**src/rtl/prog_fetch.sv**
```systemverilog
// prog_fetch: instruction-fetch front end for the nibble-processor family.
//
// This block combines three pieces of the fetch path:
//   - the program counter,
//   - the issue side of a synchronous program-memory port (1-cycle read latency),
//   - a 2-entry {word, addr} buffer toward decode, using a valid/ready handshake.
// It sustains one instruction per cycle. Jumps flush the buffer and any read in flight.
//
// Optional feature (define the macro to enable it):
//   PROG_FETCH_HALT_AT_END_EN
//     Issuing the last address (all ones) sets 'halted' and stops further issue.
//     Only a jump or a reset clears 'halted'.
//     Without the macro, pc wraps around and 'halted' is tied low.
//
// Parameters:
//   ADDR_W  program-counter / memory address width
//   WORD_W  program word width
//   OPC_W   opcode width (upper word bits); operand is WORD_W-OPC_W bits, which must be >= 1
//
// Ports:
//   clk          clock, rising edge
//   reset        asynchronous, active-high reset
//   run          fetch enable; low stops new memory reads
//   jump         load pc from jump_addr and flush the buffer and the in-flight read
//   jump_addr    jump target
//   mem_en       memory read strobe
//   mem_addr     memory read address (always equals pc)
//   mem_rdata    read data, valid the cycle after mem_en
//   instr_valid  buffer head holds an instruction
//   instr_ready  decode accepts the head this cycle
//   opcode       head word upper OPC_W bits (0 when empty)
//   operand      head word lower bits (0 when empty)
//   instr_pc     fetch address of the head word (0 when empty)
//   pc           next address to issue
//   halted       end-of-program stop flag

module prog_fetch #(
  parameter int unsigned ADDR_W = 12,
  parameter int unsigned WORD_W = 8,
  parameter int unsigned OPC_W  = 4
) (
  input  logic                    clk,
  input  logic                    reset,
  input  logic                    run,
  input  logic                    jump,
  input  logic [ADDR_W-1:0]       jump_addr,
  output logic                    mem_en,
  output logic [ADDR_W-1:0]       mem_addr,
  input  logic [WORD_W-1:0]       mem_rdata,
  output logic                    instr_valid,
  input  logic                    instr_ready,
  output logic [OPC_W-1:0]        opcode,
  output logic [WORD_W-OPC_W-1:0] operand,
  output logic [ADDR_W-1:0]       instr_pc,
  output logic [ADDR_W-1:0]       pc,
  output logic                    halted
);

  localparam int unsigned OpdW = WORD_W - OPC_W;
  localparam logic [ADDR_W-1:0] LastAddr = {ADDR_W{1'b1}};

  // Program counter and the single outstanding read.
  logic [ADDR_W-1:0] pc_q, pc_d;
  logic              pending_q, pending_d;
  logic [ADDR_W-1:0] pend_addr_q, pend_addr_d;

  // Buffer: entry 0 is always the head; entry 1 sits behind it.
  logic [WORD_W-1:0] word0_q, word0_d, word1_q, word1_d;
  logic [ADDR_W-1:0] addr0_q, addr0_d, addr1_q, addr1_d;
  logic [1:0]        count_q, count_d;

  logic       pop;
  logic       land;
  logic       issue;
  logic [2:0] occupancy;
  logic [1:0] base_count;

  assign instr_valid = (count_q != 2'd0);
  assign pop         = instr_valid && instr_ready;
  // A jump discards whatever is arriving this cycle.
  assign land        = pending_q && !jump;

  // Slots committed after this cycle, counting the in-flight read.
  // pop implies count_q >= 1, so the subtraction cannot underflow.
  assign occupancy = {1'b0, count_q} + {2'b00, pending_q} - {2'b00, pop};

  // Gated by reset so the strobe reads 0 while reset is held,
  // even with run high.
  assign issue = !reset && run && !jump && !halted && (occupancy < 3'd2);

  assign mem_en   = issue;
  assign mem_addr = pc_q;
  assign pc       = pc_q;

  // Head fields are forced to 0 while the buffer is empty.
  assign opcode   = instr_valid ? word0_q[WORD_W-1 -: OPC_W] : '0;
  assign operand  = instr_valid ? word0_q[OpdW-1:0]          : '0;
  assign instr_pc = instr_valid ? addr0_q                    : '0;

  // ---------------------------------------------------------------------------
  // Program counter and in-flight read tracking
  // ---------------------------------------------------------------------------
  always_comb begin
    pc_d        = pc_q;
    pending_d   = issue;
    pend_addr_d = pend_addr_q;
    if (jump) begin
      pc_d = jump_addr;
    end else if (issue) begin
      // Modulo-2^ADDR_W increment; wraps naturally at LastAddr.
      pc_d        = pc_q + {{(ADDR_W-1){1'b0}}, 1'b1};
      pend_addr_d = pc_q;
    end
  end

  always_ff @(posedge clk or posedge reset) begin
    if (reset) begin
      pc_q        <= '0;
      pending_q   <= 1'b0;
      pend_addr_q <= '0;
    end else begin
      pc_q        <= pc_d;
      pending_q   <= pending_d;
      pend_addr_q <= pend_addr_d;
    end
  end

  // ---------------------------------------------------------------------------
  // Instruction buffer
  // ---------------------------------------------------------------------------
  // A pop shifts entry 1 forward first. A landing word then goes to the first
  // free slot after that shift, so a simultaneous land and pop keeps order.
  always_comb begin
    word0_d    = word0_q;
    word1_d    = word1_q;
    addr0_d    = addr0_q;
    addr1_d    = addr1_q;
    count_d    = count_q;
    base_count = count_q - {1'b0, pop};

    if (jump) begin
      // Any same-cycle pop has already been accepted by decode; drop the rest.
      count_d = 2'd0;
    end else begin
      if (pop) begin
        word0_d = word1_q;
        addr0_d = addr1_q;
      end
      if (land) begin
        if (base_count == 2'd0) begin
          word0_d = mem_rdata;
          addr0_d = pend_addr_q;
        end else begin
          // The issue condition guarantees base_count is 1 here, never 2.
          word1_d = mem_rdata;
          addr1_d = pend_addr_q;
        end
      end
      count_d = base_count + {1'b0, land};
    end
  end

  always_ff @(posedge clk or posedge reset) begin
    if (reset) begin
      word0_q <= '0;
      word1_q <= '0;
      addr0_q <= '0;
      addr1_q <= '0;
      count_q <= 2'd0;
    end else begin
      word0_q <= word0_d;
      word1_q <= word1_d;
      addr0_q <= addr0_d;
      addr1_q <= addr1_d;
      count_q <= count_d;
    end
  end

  // ---------------------------------------------------------------------------
  // End-of-program halt
  // ---------------------------------------------------------------------------
`ifdef PROG_FETCH_HALT_AT_END_EN
  logic halted_q, halted_d;

  always_comb begin
    halted_d = halted_q;
    if (jump) begin
      halted_d = 1'b0;
    end else if (issue && (pc_q == LastAddr)) begin
      // The last word is still in flight and will be delivered normally.
      halted_d = 1'b1;
    end
  end

  always_ff @(posedge clk or posedge reset) begin
    if (reset) begin
      halted_q <= 1'b0;
    end else begin
      halted_q <= halted_d;
    end
  end

  assign halted = halted_q;
`else
  assign halted = 1'b0;
`endif

endmodule

```
**config.mk**
```make
export PLATFORM = asap7
export DESIGN_NAME = prog_fetch
export DESIGN_NICKNAME = d
export VERILOG_FILES = /design/src/rtl/prog_fetch.sv
export SDC_FILE = /design/constraint.sdc
export NUM_CORES = 1
export LEC_CHECK = 0
export BUFFER_PORTS_ARGS = -buffer_cell BUFx2_ASAP7_75t_R
export CORE_MARGIN = 1
export CORE_UTILIZATION = 45
export CORNER = TC
export CTS_BUF_LIST = BUFx16f_ASAP7_75t_R
export DETAILED_ROUTE_END_ITERATION = 10
export GPL_TIMING_DRIVEN = 0
export PLACE_DENSITY = 0.66
export RECOVER_POWER = 25
export SLEW_MARGIN = 20
export SYNTH_ARGS = -nofsm -noshare
export SYNTH_HDL_FRONTEND = slang
export SYNTH_SLANG_ARGS = --single-unit
export TNS_END_PERCENT = 20
```
**constraint.sdc**
```tcl
# times in ps, capacitances in fF
create_clock -name clk -period 570 [get_ports clk]
set_clock_uncertainty 15 [all_clocks]
set_input_delay 28.5 -clock clk [delete_from_list [all_inputs] [get_ports clk]]
set_output_delay 28.5 -clock clk [all_outputs]
set_load 5 [all_outputs]
```
==> impl_metrics.tcl, run 1 <==
set metrics [dict create \
    hold_class "input pin to flop" \
    clock_sinks 67 \
    stdcell_count 612 \
    vias_per_cell 6.66 \
    synth.distinct_cells 32 \
    p_total_uw 441 \
    first_pass_iters 4 \
    start_util_pct 46.1 \
    dp_cells 576 \
    core_area_um2 118 \
    cp.required_ps 527 \
    leakage_nw 47.4 \
    cp_max_fo 33 \
    ant_nets 0 \
    fin_nets 553 \
    wl_m2_um 440 \
    cts_made_buffers 9 \
    grt_pass1_wl_um 1900 \
    hold_viol_final 0 \
    synth_flop_cell "DFFASRHQNx1" \
    rsz0062_at_grt "no" \
    dp_slack_ps 260 \
    slew_viol_final 0 \
    tns_ps 0 \
    fmax_mhz 2420 \
    worstPathArrival_ps 371 \
    powerDensity_mw_per_mm2 6320 \
    dp_hpwl_um 861 \
    area_growth_pct 27.7 \
    drive_above_1_share_pct 36.5 \
    grt_usage_pct 8.89 \
    cts_max_path_buffers 2 \
    clock_latency_ps 47 \
    final_common_cell "BUFx2" \
    slew-limit-headroom_pct 11.2 \
    final_cell_area_um2 69.8 \
    numPortBuffers 70 \
    grt-ovfl-total 0 \
    mostFrequentLayoutCells "BUFx2, DFFASRHQNx1, TIEHIx1" \
    die_w_um 13.0 \
    antenna_cells 0 \
    cp-start-kind "input pin" \
    fin_ws_ps 156 \
    routed_wl_um 1180 \
    cts_tree "done" \
    grt_pass1_vias 4003 \
    period_share_pct 72.6 \
    worst_pin_slew_ps 284 \
    drc_errors 0 \
    cts-root-buf "BUFx16f" \
    vdd_drop_max_uv 2860 \
    synthesis.area_um2 54.6 \
    wl_m3_um 585 \
    htree_levels 3 \
    place_area_um2 65.3 \
    cts_resized 0 \
    ys_ff_latch 67 \
    syn_inst 359 \
    grt_max_degree 38 \
    seq_area_frac_synth_pct 46.5 \
    routed-wl-m4_um 117 \
    endpoint_kind "output pin" \
    num_vias 4078 \
    clk_pin_slew_ps 10 \
    setup_violations 0 \
    cap_violations 0 \
    rows 40 \
    crit_type "input pin to output pin" \
    die_h_um 13.0 \
    async_flop_share_pct 100 \
    yosysWarnings 1 \
    min_period_ps 414 \
    outcome "complete, no violations" \
    routedWlPerCell_um 1.93 \
    drtIter0Drc 101 \
    boundaryPins 72 \
    n_fill_cell 639 \
    postSynthAreaPerCell_um2 0.152 \
    globalplace.congestion 0.554 \
    dieArea_um2 169 \
]
==> registers in the layout, indices dropped and copies added (netlist names) <==
signal	cells
pend_addr_q	12
word0_q	8
mem_addr	12
addr1_q	12
word1_q	8
addr0_q	12
pending_q	1
count_q	2
==> per-layer routing <==
| layer | vias up | GRT usage, % | share of wire [%] |
|---|---|---|---|
| M6 | 0 | 0 | 0 |
| M5 | 0 | 3.63 | 3.4 |
| M4 | 36 | 2.61 | 9.9 |
| M1 | 1534 | - | - |
| M2 | 2257 | 19.4 | 37 |
| M7 | - | 0 | 0 |
| M3 | 251 | 18.1 | 49 |
==> power by group <==
group          total, mW  switching, mW  internal, mW
Clock              0.170         0.0593         0.110
Combinational     0.0958         0.0508        0.0449
Sequential         0.176         0.0224         0.153
Total              0.441          0.133         0.309
==> cells by family after synthesis <==
family / count (synthesis) / share of synthesized area [%]
compound gates: 103 / 25.0
xor+xnor: 1 / 0.294
buf+inv: 72 / 8.46
flops: 67 / 46.5
other cells: 2 / 0.160
simple gates: 114 / 19.6
==> cells in the mapped netlist, drive strengths merged (2+ instances only) <==
| library cell | number | area share [%] |
|---|---|---|
| NOR3 | 2 | 0.59 |
| OR4 | 3 | 0.56 |
| OR3 | 8 | 1.3 |
| OR2 | 2 | 0.32 |
| AO21 | 24 | 3.9 |
| NAND2 | 25 | 4.0 |
| INV | 30 | 2.4 |
| AND4 | 26 | 4.9 |
| BUF | 42 | 6.0 |
| AND2 | 4 | 0.64 |
| AOI21 | 13 | 2.8 |
| DFFASRHQN | 67 | 47 |
| NOR2 | 21 | 3.4 |
| OA31 | 10 | 4.0 |
| AO221 | 10 | 2.7 |
| AOI211 | 20 | 6.4 |
| OA21 | 23 | 4.3 |
| AND5 | 4 | 0.85 |
| AND3 | 18 | 2.9 |
==> final timing paths <==
path	startpoint	end	cells after the start	slack, ps
max	reset	mem_en	8	156
min	jump	mem_addr[10]$_DFFE_PP0P_	2	7
max reg2reg	mem_addr[0]$_DFFE_PP0P_	mem_addr[11]$_DFFE_PP0P_	4	285
min reg2reg	pend_addr_q[10]$_DFFE_PP0P_	pend_addr_q[10]$_DFFE_PP0P_	1	42
max in group asynchronous	reset	addr0_q[11]$_DFFE_PP0N_	4	320
min in group asynchronous	reset	word1_q[4]$_DFFE_PP0P_	3	50
==> what timing repair did <==
item                                   CTS  global route
setup buffers                            0             0
hold buffers                            21             0
endpoints found under the hold margin   58             0
==> critical path, cell delays in order <==
cell	delay [ps]
BUFx2	15
BUFx2	17
INVx1	113
AND3x1	74
NAND2x1	27
BUFx3	37
INVx1	19
BUFx2	31
==> metrics by stage <==
stage	util, %	hold slack (ps)
final	58.9	6.90
after detailed placement	55.1	39.9
after global placement	54.9	39.8
after floorplan	-	21.4
after CTS	59.2	5.19
after global routing	58.9	6.71
==> cell type report <==
class	instances	area, um^2	area share, %
Timing Repair Buffer	92	6.71	9.61
Multi-Input combinational cell	218	24.5	35.1
Inverter	30	1.33	1.90
Tie cell	68	2.97	4.26
Tap cell	80	2.33	3.34
Clock inverter	6	0.335	0.481
Sequential cell	67	25.4	36.4
Buffer	42	3.30	4.72
Clock buffer	9	2.89	4.14
No activity file was read; power rests on OpenSTA's default activity.
==> run 2, diff against run 1 <==
--- a/config.mk
+++ b/config.mk
@@ -5,6 +5,7 @@
 export SDC_FILE = /design/constraint.sdc
 export NUM_CORES = 1
 export LEC_CHECK = 0
+export ABC_AREA = 1
 export BUFFER_PORTS_ARGS = -buffer_cell BUFx2_ASAP7_75t_R
 export CORE_MARGIN = 1
 export CORE_UTILIZATION = 45
@@ -12,7 +13,7 @@
 export CTS_BUF_LIST = BUFx16f_ASAP7_75t_R
 export DETAILED_ROUTE_END_ITERATION = 10
 export GPL_TIMING_DRIVEN = 0
-export PLACE_DENSITY = 0.66
+export PLACE_DENSITY = 0.68
 export RECOVER_POWER = 25
 export SLEW_MARGIN = 20
 export SYNTH_ARGS = -nofsm -noshare
==> constraint.sdc (replaced) <==
# times in ps, capacitances in fF
create_clock -name clk -period 340 [get_ports clk]
set_clock_uncertainty 15 [all_clocks]
set_input_delay 17 -clock clk [delete_from_list [all_inputs] [get_ports clk]]
set_output_delay 17 -clock clk [all_outputs]
set_load 5 [all_outputs]
==> run 2 against run 1 <==
Net effect: largest power group is now the clock network; non-clock buffer count is 8 higher; sequential share of layout area fell by 1.6 points; clock power grew 68%; die area rose by 2.6%; register-to-register slack got worse by 230 ps.
==> impl_metrics.tcl, run 2 <==
set metrics [dict create \
    grt_max_degree 33 \
    regArea_um2 25.4 \
    reg2reg_from "count_q[0]$_DFF_PP0_" \
    worst_pin_slew_ps 139 \
    switching_share_pct 31.6 \
    outcome "complete, no violations" \
    cp_num_buf_inv 3 \
    p_int_uw 493 \
    min_period_ps 315 \
    grt_pass1_vias 3785 \
    postSynthAreaPerCell_um2 0.143 \
    period_share_pct 92.6 \
    core_area_um2 123 \
    synth-compound-area-share_pct 22.2 \
    reg2reg_slack_ps 52 \
    grt_pass1_wl_um 1810 \
    routedWlPerCell_um 1.60 \
    start_util_pct 45.7 \
    synth.area.top_cells "DFFASRHQNx1, NOR2x1, AOI21x1, AO21x1, OAI21x1" \
    busiest_layer "M2" \
    mostFrequentLayoutCells "BUFx2, DFFASRHQNx1, TIEHIx1" \
    dieArea_um2 174 \
    setup_violations 0 \
    cp.required_ps 308 \
    hold_viol_final 0 \
    seq_area_frac_synth_pct 45.1 \
    whs_endpoint "count_q[1]$_DFF_PP0_" \
    ys_ff_latch 67 \
    clk_pin_slew_ps 10 \
    rsz0062_at_grt "no" \
    drive_above_1_share_pct 35.9 \
    synth_flop_cell "DFFASRHQNx1" \
    cts-root-buf "BUFx16f" \
    cp-start-kind "flop" \
    cts_tree "done" \
    stdcell_count 667 \
    power_switching_uw 227 \
    async_flop_share_pct 100 \
    synth_simple_gate_area_share_pct 21.2 \
    n_fill_cell 639 \
    worstPathArrival_ps 283 \
    antenna_cells 0 \
    clock_latency_ps 48 \
    rows 41 \
    hold_ws_ps 2.32 \
    dp_cells 612 \
    netlist.area_leader.share_pct 45.1 \
    cap_violations 0 \
    final_common_cell "BUFx2" \
    p_total_uw 720 \
    reg2reg_to "addr0_q[0]$_DFFE_PP0N_" \
    min-delay-start "jump" \
    endpoint_kind "output pin" \
    slew_viol_final 0 \
    cts_made_buffers 9 \
    m3_usage_pct 16.2 \
    crit_path_max_incr_delay_ps 70 \
    die_w_um 13.2 \
    tns_ps 0 \
    vdd_drop_max_uv 6110 \
    slowest_stage "DFFASRHQNx1" \
    cp_cell_sequence "INVx2 > NAND3x1 > AOI21x1 > NOR3x2 > BUFx12f > BUFx2" \
    pwr-share-clk_pct 39.7 \
    power_frac_comb_pct 23.4 \
    drc_errors 0 \
    multi_input_area_um2 25.6 \
    cp_max_fo 11 \
    htree_levels 3 \
    synthTopCellsByCount "DFFASRHQNx1, NOR2x1, INVx1" \
    synthesis.area_um2 56.3 \
    yosys.area.top_type "DFFASRHQNx1" \
    hold-path-cell-count 4 \
    crit_type "flop to output pin" \
    clock_sinks 67 \
    syn_inst 393 \
    leakage_nw 55.4 \
    globalplace.congestion 0.547 \
    num_vias 3926 \
    grt_usage_pct 7.94 \
    synth_xor_xnor_area_share_pct 1.99 \
    boundaryPins 72 \
    yosysWarnings 1 \
    area_growth_pct 29.6 \
    dp_hpwl_um 797 \
    die_h_um 13.2 \
    pwr-share-seq_pct 36.9 \
    critPathTopFamily "buffers and inverters" \
    use_m2_pct 17.5 \
    hold_class "input pin to flop" \
    fin_nets 606 \
    reg2reg_depth 6 \
    routed_wl_um 1070 \
    yosys.area_share.adder_pct 0 \
    cts_max_path_buffers 2 \
    ant_nets 0 \
    first_pass_iters 3 \
    synth.distinct_cells 30 \
    drtIter0Drc 73 \
    grt-ovfl-total 0 \
    powerDensity_mw_per_mm2 9870 \
    yosysMostFrequentCell "DFFASRHQNx1" \
    slew-limit-headroom_pct 56.5 \
    m4_usage_pct 3.23 \
    numPortBuffers 69 \
    fmax_mhz 3180 \
    synth_comb_area_leader "compound AO/OA/AOI/OAI gates" \
    vias_per_cell 5.89 \
]
[run 2: cell count changes after synthesis, sizes merged, moves of 11 or more]
cell	delta
NOR2	+39
AO21	+15
OA21	-13
AOI21	+23
AOI211	-18
BUF	-11
INV	+17
OAI21	+22
AND2	+15
AND4	-26
[run 2: what timing repair did]
action                                 in CTS  in global routing
setup buffers                               0                  6
gates resized for setup                     0                  0
setup endpoints to repair                   0                  1
endpoints found under the hold margin      42                  9
hold buffers                               33                  1
[run 2: kinds of logic (layout without fill, tap and decap cells)]
group                     count (synthesis)  count (layout)
AOI/OAI and AO/OA                       115             115
xor gates and xnor gates                  7               7
buffers and inverters                    78             204
DFF                                      67              67
other                                     2              68
and+or+nand+nor                         124             124
[run 2: worst register-to-register path, delay by kind of cell (launching register included)]
family	cells	stage delay [ps]
flip-flops	1	75
buffers and inverters	2	72
AND/OR/NAND/NOR	1	32
AO/OA/AOI/OAI	3	73
[run 2: layout make-up]
class | count | share of cell area, %
multi-input cells | 246 | 35.0
flip-flops and latches | 67 | 34.8
repair buffers | 111 | 11.2
plain buffers | 31 | 4.14
tie cells | 68 | 4.08
clock buffers | 9 | 3.96
well taps | 82 | 3.28
inverters | 47 | 3.04
clock inverters | 6 | 0.460
[run 2: metrics by stage]
step	area [um^2]	setup slack [ps]	util, %
floorplan	59.2	71.6	-
global placement	66.6	54.9	54.1
detailed placement	67.3	52.3	54.6
CTS	72.9	6.49	59.2
global route	73.0	13.3	59.2
finish	73.0	25.3	59.2
[run 2: worst max-delay path by stage]
stage	from	endpoint	cells past startpoint	slack, ps
4_1_cts	count_q[1]$_DFF_PP0_	mem_en	6	6
5_1_grt	count_q[1]$_DFF_PP0_	mem_en	6	13
6_report	count_q[1]$_DFF_PP0_	mem_en	6	25
3_5_place_dp	count_q[0]$_DFF_PP0_	word0_q[4]$_DFFE_PP0N_	7	52
3_3_place_gp	count_q[0]$_DFF_PP0_	word0_q[0]$_DFFE_PP0N_	7	55
2_1_floorplan	count_q[0]$_DFF_PP0_	addr0_q[10]$_DFFE_PP0N_	7	72
[run 2: per-layer routing]
metal | wire length (um) | part of all wire (%)
M5 | 23 | 2.2
M3 | 536 | 50
M2 | 413 | 39
M7 | 0 | 0
M6 | 0 | 0
M4 | 92 | 8.6
[run 2: power by group through the flow]
stage | clock (mW) | combinational, mW | sequential, mW
after floorplan | 0 | 0.132 | 0.265
after global placement | 0 | 0.159 | 0.269
after detailed placement | 0 | 0.163 | 0.269
after CTS | 0.289 | 0.170 | 0.266
after global routing | 0.300 | 0.177 | 0.268
final | 0.286 | 0.168 | 0.266
==> run 3, diff against run 2 <==
--- a/config.mk
+++ b/config.mk
@@ -8,13 +8,14 @@
 export ABC_AREA = 1
 export BUFFER_PORTS_ARGS = -buffer_cell BUFx2_ASAP7_75t_R
 export CORE_MARGIN = 1
-export CORE_UTILIZATION = 45
+export CORE_UTILIZATION = 40
 export CORNER = TC
 export CTS_BUF_LIST = BUFx16f_ASAP7_75t_R
 export DETAILED_ROUTE_END_ITERATION = 10
 export GPL_TIMING_DRIVEN = 0
-export PLACE_DENSITY = 0.68
+export PLACE_DENSITY = 0.69
 export RECOVER_POWER = 25
+export SETUP_SLACK_MARGIN = 10.0
 export SLEW_MARGIN = 20
 export SYNTH_ARGS = -nofsm -noshare
 export SYNTH_HDL_FRONTEND = slang
==> run 3 against run 2 <==
Net effect: via count decreased by 1.1%; clock power barely moved; count of clock-buffer cells in the layout unchanged; cell count fell by 0.15%; fmax rose by 3.1%; worst setup slack better by 9.3 ps; critical path depth unchanged; largest power group unchanged; sequential cell count unchanged; register-to-register slack got worse by 6 ps; hold slack better by 0.34 ps; global-route usage decreased by 0.91 points.
==> impl_metrics.tcl, run 3 (synthesis results as in run 2) <==
set metrics [dict create \
    num_vias 3882 \
    htree_levels 3 \
    hold_class "input pin to flop" \
    antenna_cells 0 \
    drtIter0Drc 51 \
    crit_path_max_incr_delay_ps 75 \
    outcome "complete, no violations" \
    numPortBuffers 69 \
    core_area_um2 137 \
    regArea_um2 25.4 \
    area_growth_pct 29.1 \
    rows 43 \
    globalplace.congestion 0.528 \
    p_int_uw 491 \
    slowest_stage "DFFASRHQNx1" \
    powerDensity_mw_per_mm2 9880 \
    crit_type "flop to output pin" \
    cp_max_fo 11 \
    grt-ovfl-total 0 \
    rsz0062_at_grt "no" \
    final_common_cell "BUFx2" \
    dieArea_um2 192 \
    die_h_um 13.9 \
    pwr-share-clk_pct 39.5 \
    switching_share_pct 31.5 \
    cts_made_buffers 9 \
    boundaryPins 72 \
    clock_sinks 67 \
    clk_pin_slew_ps 10 \
    cts_max_path_buffers 2 \
    fmax_mhz 3270 \
    min_period_ps 305 \
    cts_tree "done" \
    endpoint_kind "output pin" \
    mostFrequentLayoutCells "BUFx2, DFFASRHQNx1, TIEHIx1" \
    worstPathArrival_ps 273 \
    cp.required_ps 308 \
    die_w_um 13.9 \
    multi_input_area_um2 25.6 \
    first_pass_iters 3 \
    cap_violations 0 \
    min-delay-start "jump" \
    vias_per_cell 5.83 \
    stdcell_count 666 \
    power_switching_uw 226 \
    drc_errors 0 \
    clock_latency_ps 48 \
    period_share_pct 89.8 \
    p_total_uw 717 \
    drive_above_1_share_pct 35.7 \
    n_fill_cell 694 \
    cts-root-buf "BUFx16f" \
    tns_ps 0 \
    dp_hpwl_um 795 \
    slew_viol_final 0 \
    dp_cells 615 \
    reg2reg_from "count_q[0]$_DFF_PP0_" \
    pwr-share-seq_pct 37.1 \
    cp-start-kind "flop" \
    hold_viol_final 0 \
    reg2reg_depth 8 \
    start_util_pct 41.0 \
    ant_nets 0 \
    grt_pass1_wl_um 1760 \
    worst_pin_slew_ps 300 \
    utilization_pct 52.9 \
    grt_max_degree 35 \
    power_frac_comb_pct 23.4 \
    fin_nets 601 \
    crit_start "count_q[0]$_DFF_PP0_" \
    slew-limit-headroom_pct 6.32 \
    cts_resized 0 \
    setup_violations 0 \
    vdd_drop_max_uv 3620 \
    routedWlPerCell_um 1.59 \
    grt_pass1_vias 3806 \
    grt_usage_pct 7.03 \
    routed_wl_um 1060 \
    hold_ws_ps 2.67 \
    cp_cell_sequence "INVx3 > NAND2x2 > AOI21x1 > NOR3x2 > BUFx12f > BUFx2" \
    hold-path-cell-count 4 \
    leakage_nw 54.6 \
]
[run 3: cell types whose count changed in the layout (fill, tap and decap cells not counted)]
| cell | change |
|---|---|
| BUFx3 | -5 |
| INVx1 | -2 |
| INVx2 | +4 |
| INVx3 | -2 |
[run 3: metrics by stage]
step / setup slack (ps) / cell area (um^2)
detailed placement: 51.3 / 67.1
global placement: 55.1 / 66.7
finish: 34.6 / 72.6
CTS: 34.3 / 72.9
global route: 24.1 / 72.6
floorplan: 71.6 / 59.2
[run 3: final timing paths]
| check | slack [ps] | to |
|---|---|---|
| worst max-delay path | 35 | mem_en |
| worst min-delay path | 3 | count_q[1]$_DFF_PP0_ |
| worst max register to register | 45 | pend_addr_q[2]$_DFFE_PP0P_ |
| worst min register to register | 43 | addr0_q[10]$_DFFE_PP0N_ |
| max in group asynchronous | 75 | word0_q[2]$_DFFE_PP0N_ |
| min in group asynchronous | 68 | pending_q$_DFF_PP0_ |
[run 3: power by group through the flow]
stage / Sequential [mW] / Combinational (mW) / Clock [mW]
floorplan: 0.265 / 0.132 / 0
global placement: 0.269 / 0.159 / 0
detailed placement: 0.269 / 0.162 / 0
CTS: 0.266 / 0.170 / 0.287
global route: 0.269 / 0.177 / 0.294
finish: 0.266 / 0.168 / 0.284
[run 3: per-layer routing]
layer / track usage (%) / vias up / share of wire [%] / routed length (um)
M1: - / 1543 / - / -
M2: 15.1 / 2099 / 38 / 399
M3: 14.4 / 211 / 50 / 525
M4: 3.30 / 29 / 11 / 113
M5: 1.65 / 0 / 1.8 / 19
M6: 0 / 0 / 0 / 0
M7: 0 / - / 0 / 0
[run 3: critical path, delay by kind of cell (launching register included)]
| family | cells | cell delay [ps] |
|---|---|---|
| AOI/OAI and AO/OA | 1 | 29 |
| buffers and inverters | 3 | 74 |
| DFF | 1 | 75 |
| and+or+nand+nor | 2 | 42 |
[run 3: final cells by class]
type | instances | share of cell area, %
tie | 68 | 4.09
inverter | 47 | 3.05
sequential | 67 | 35.0
clock buffer | 9 | 3.97
tap | 86 | 3.45
clock inverter | 6 | 0.462
buffer | 31 | 4.15
timing repair buffer | 106 | 10.7
multi-input combinational | 246 | 35.2
[run 3: what timing repair did]
action / in CTS / in global routing
hold buffers: 35 / 0
setup buffers: 1 / 0
endpoints found under the hold margin: 61 / 0
endpoints found under the setup margin: 1 / 0
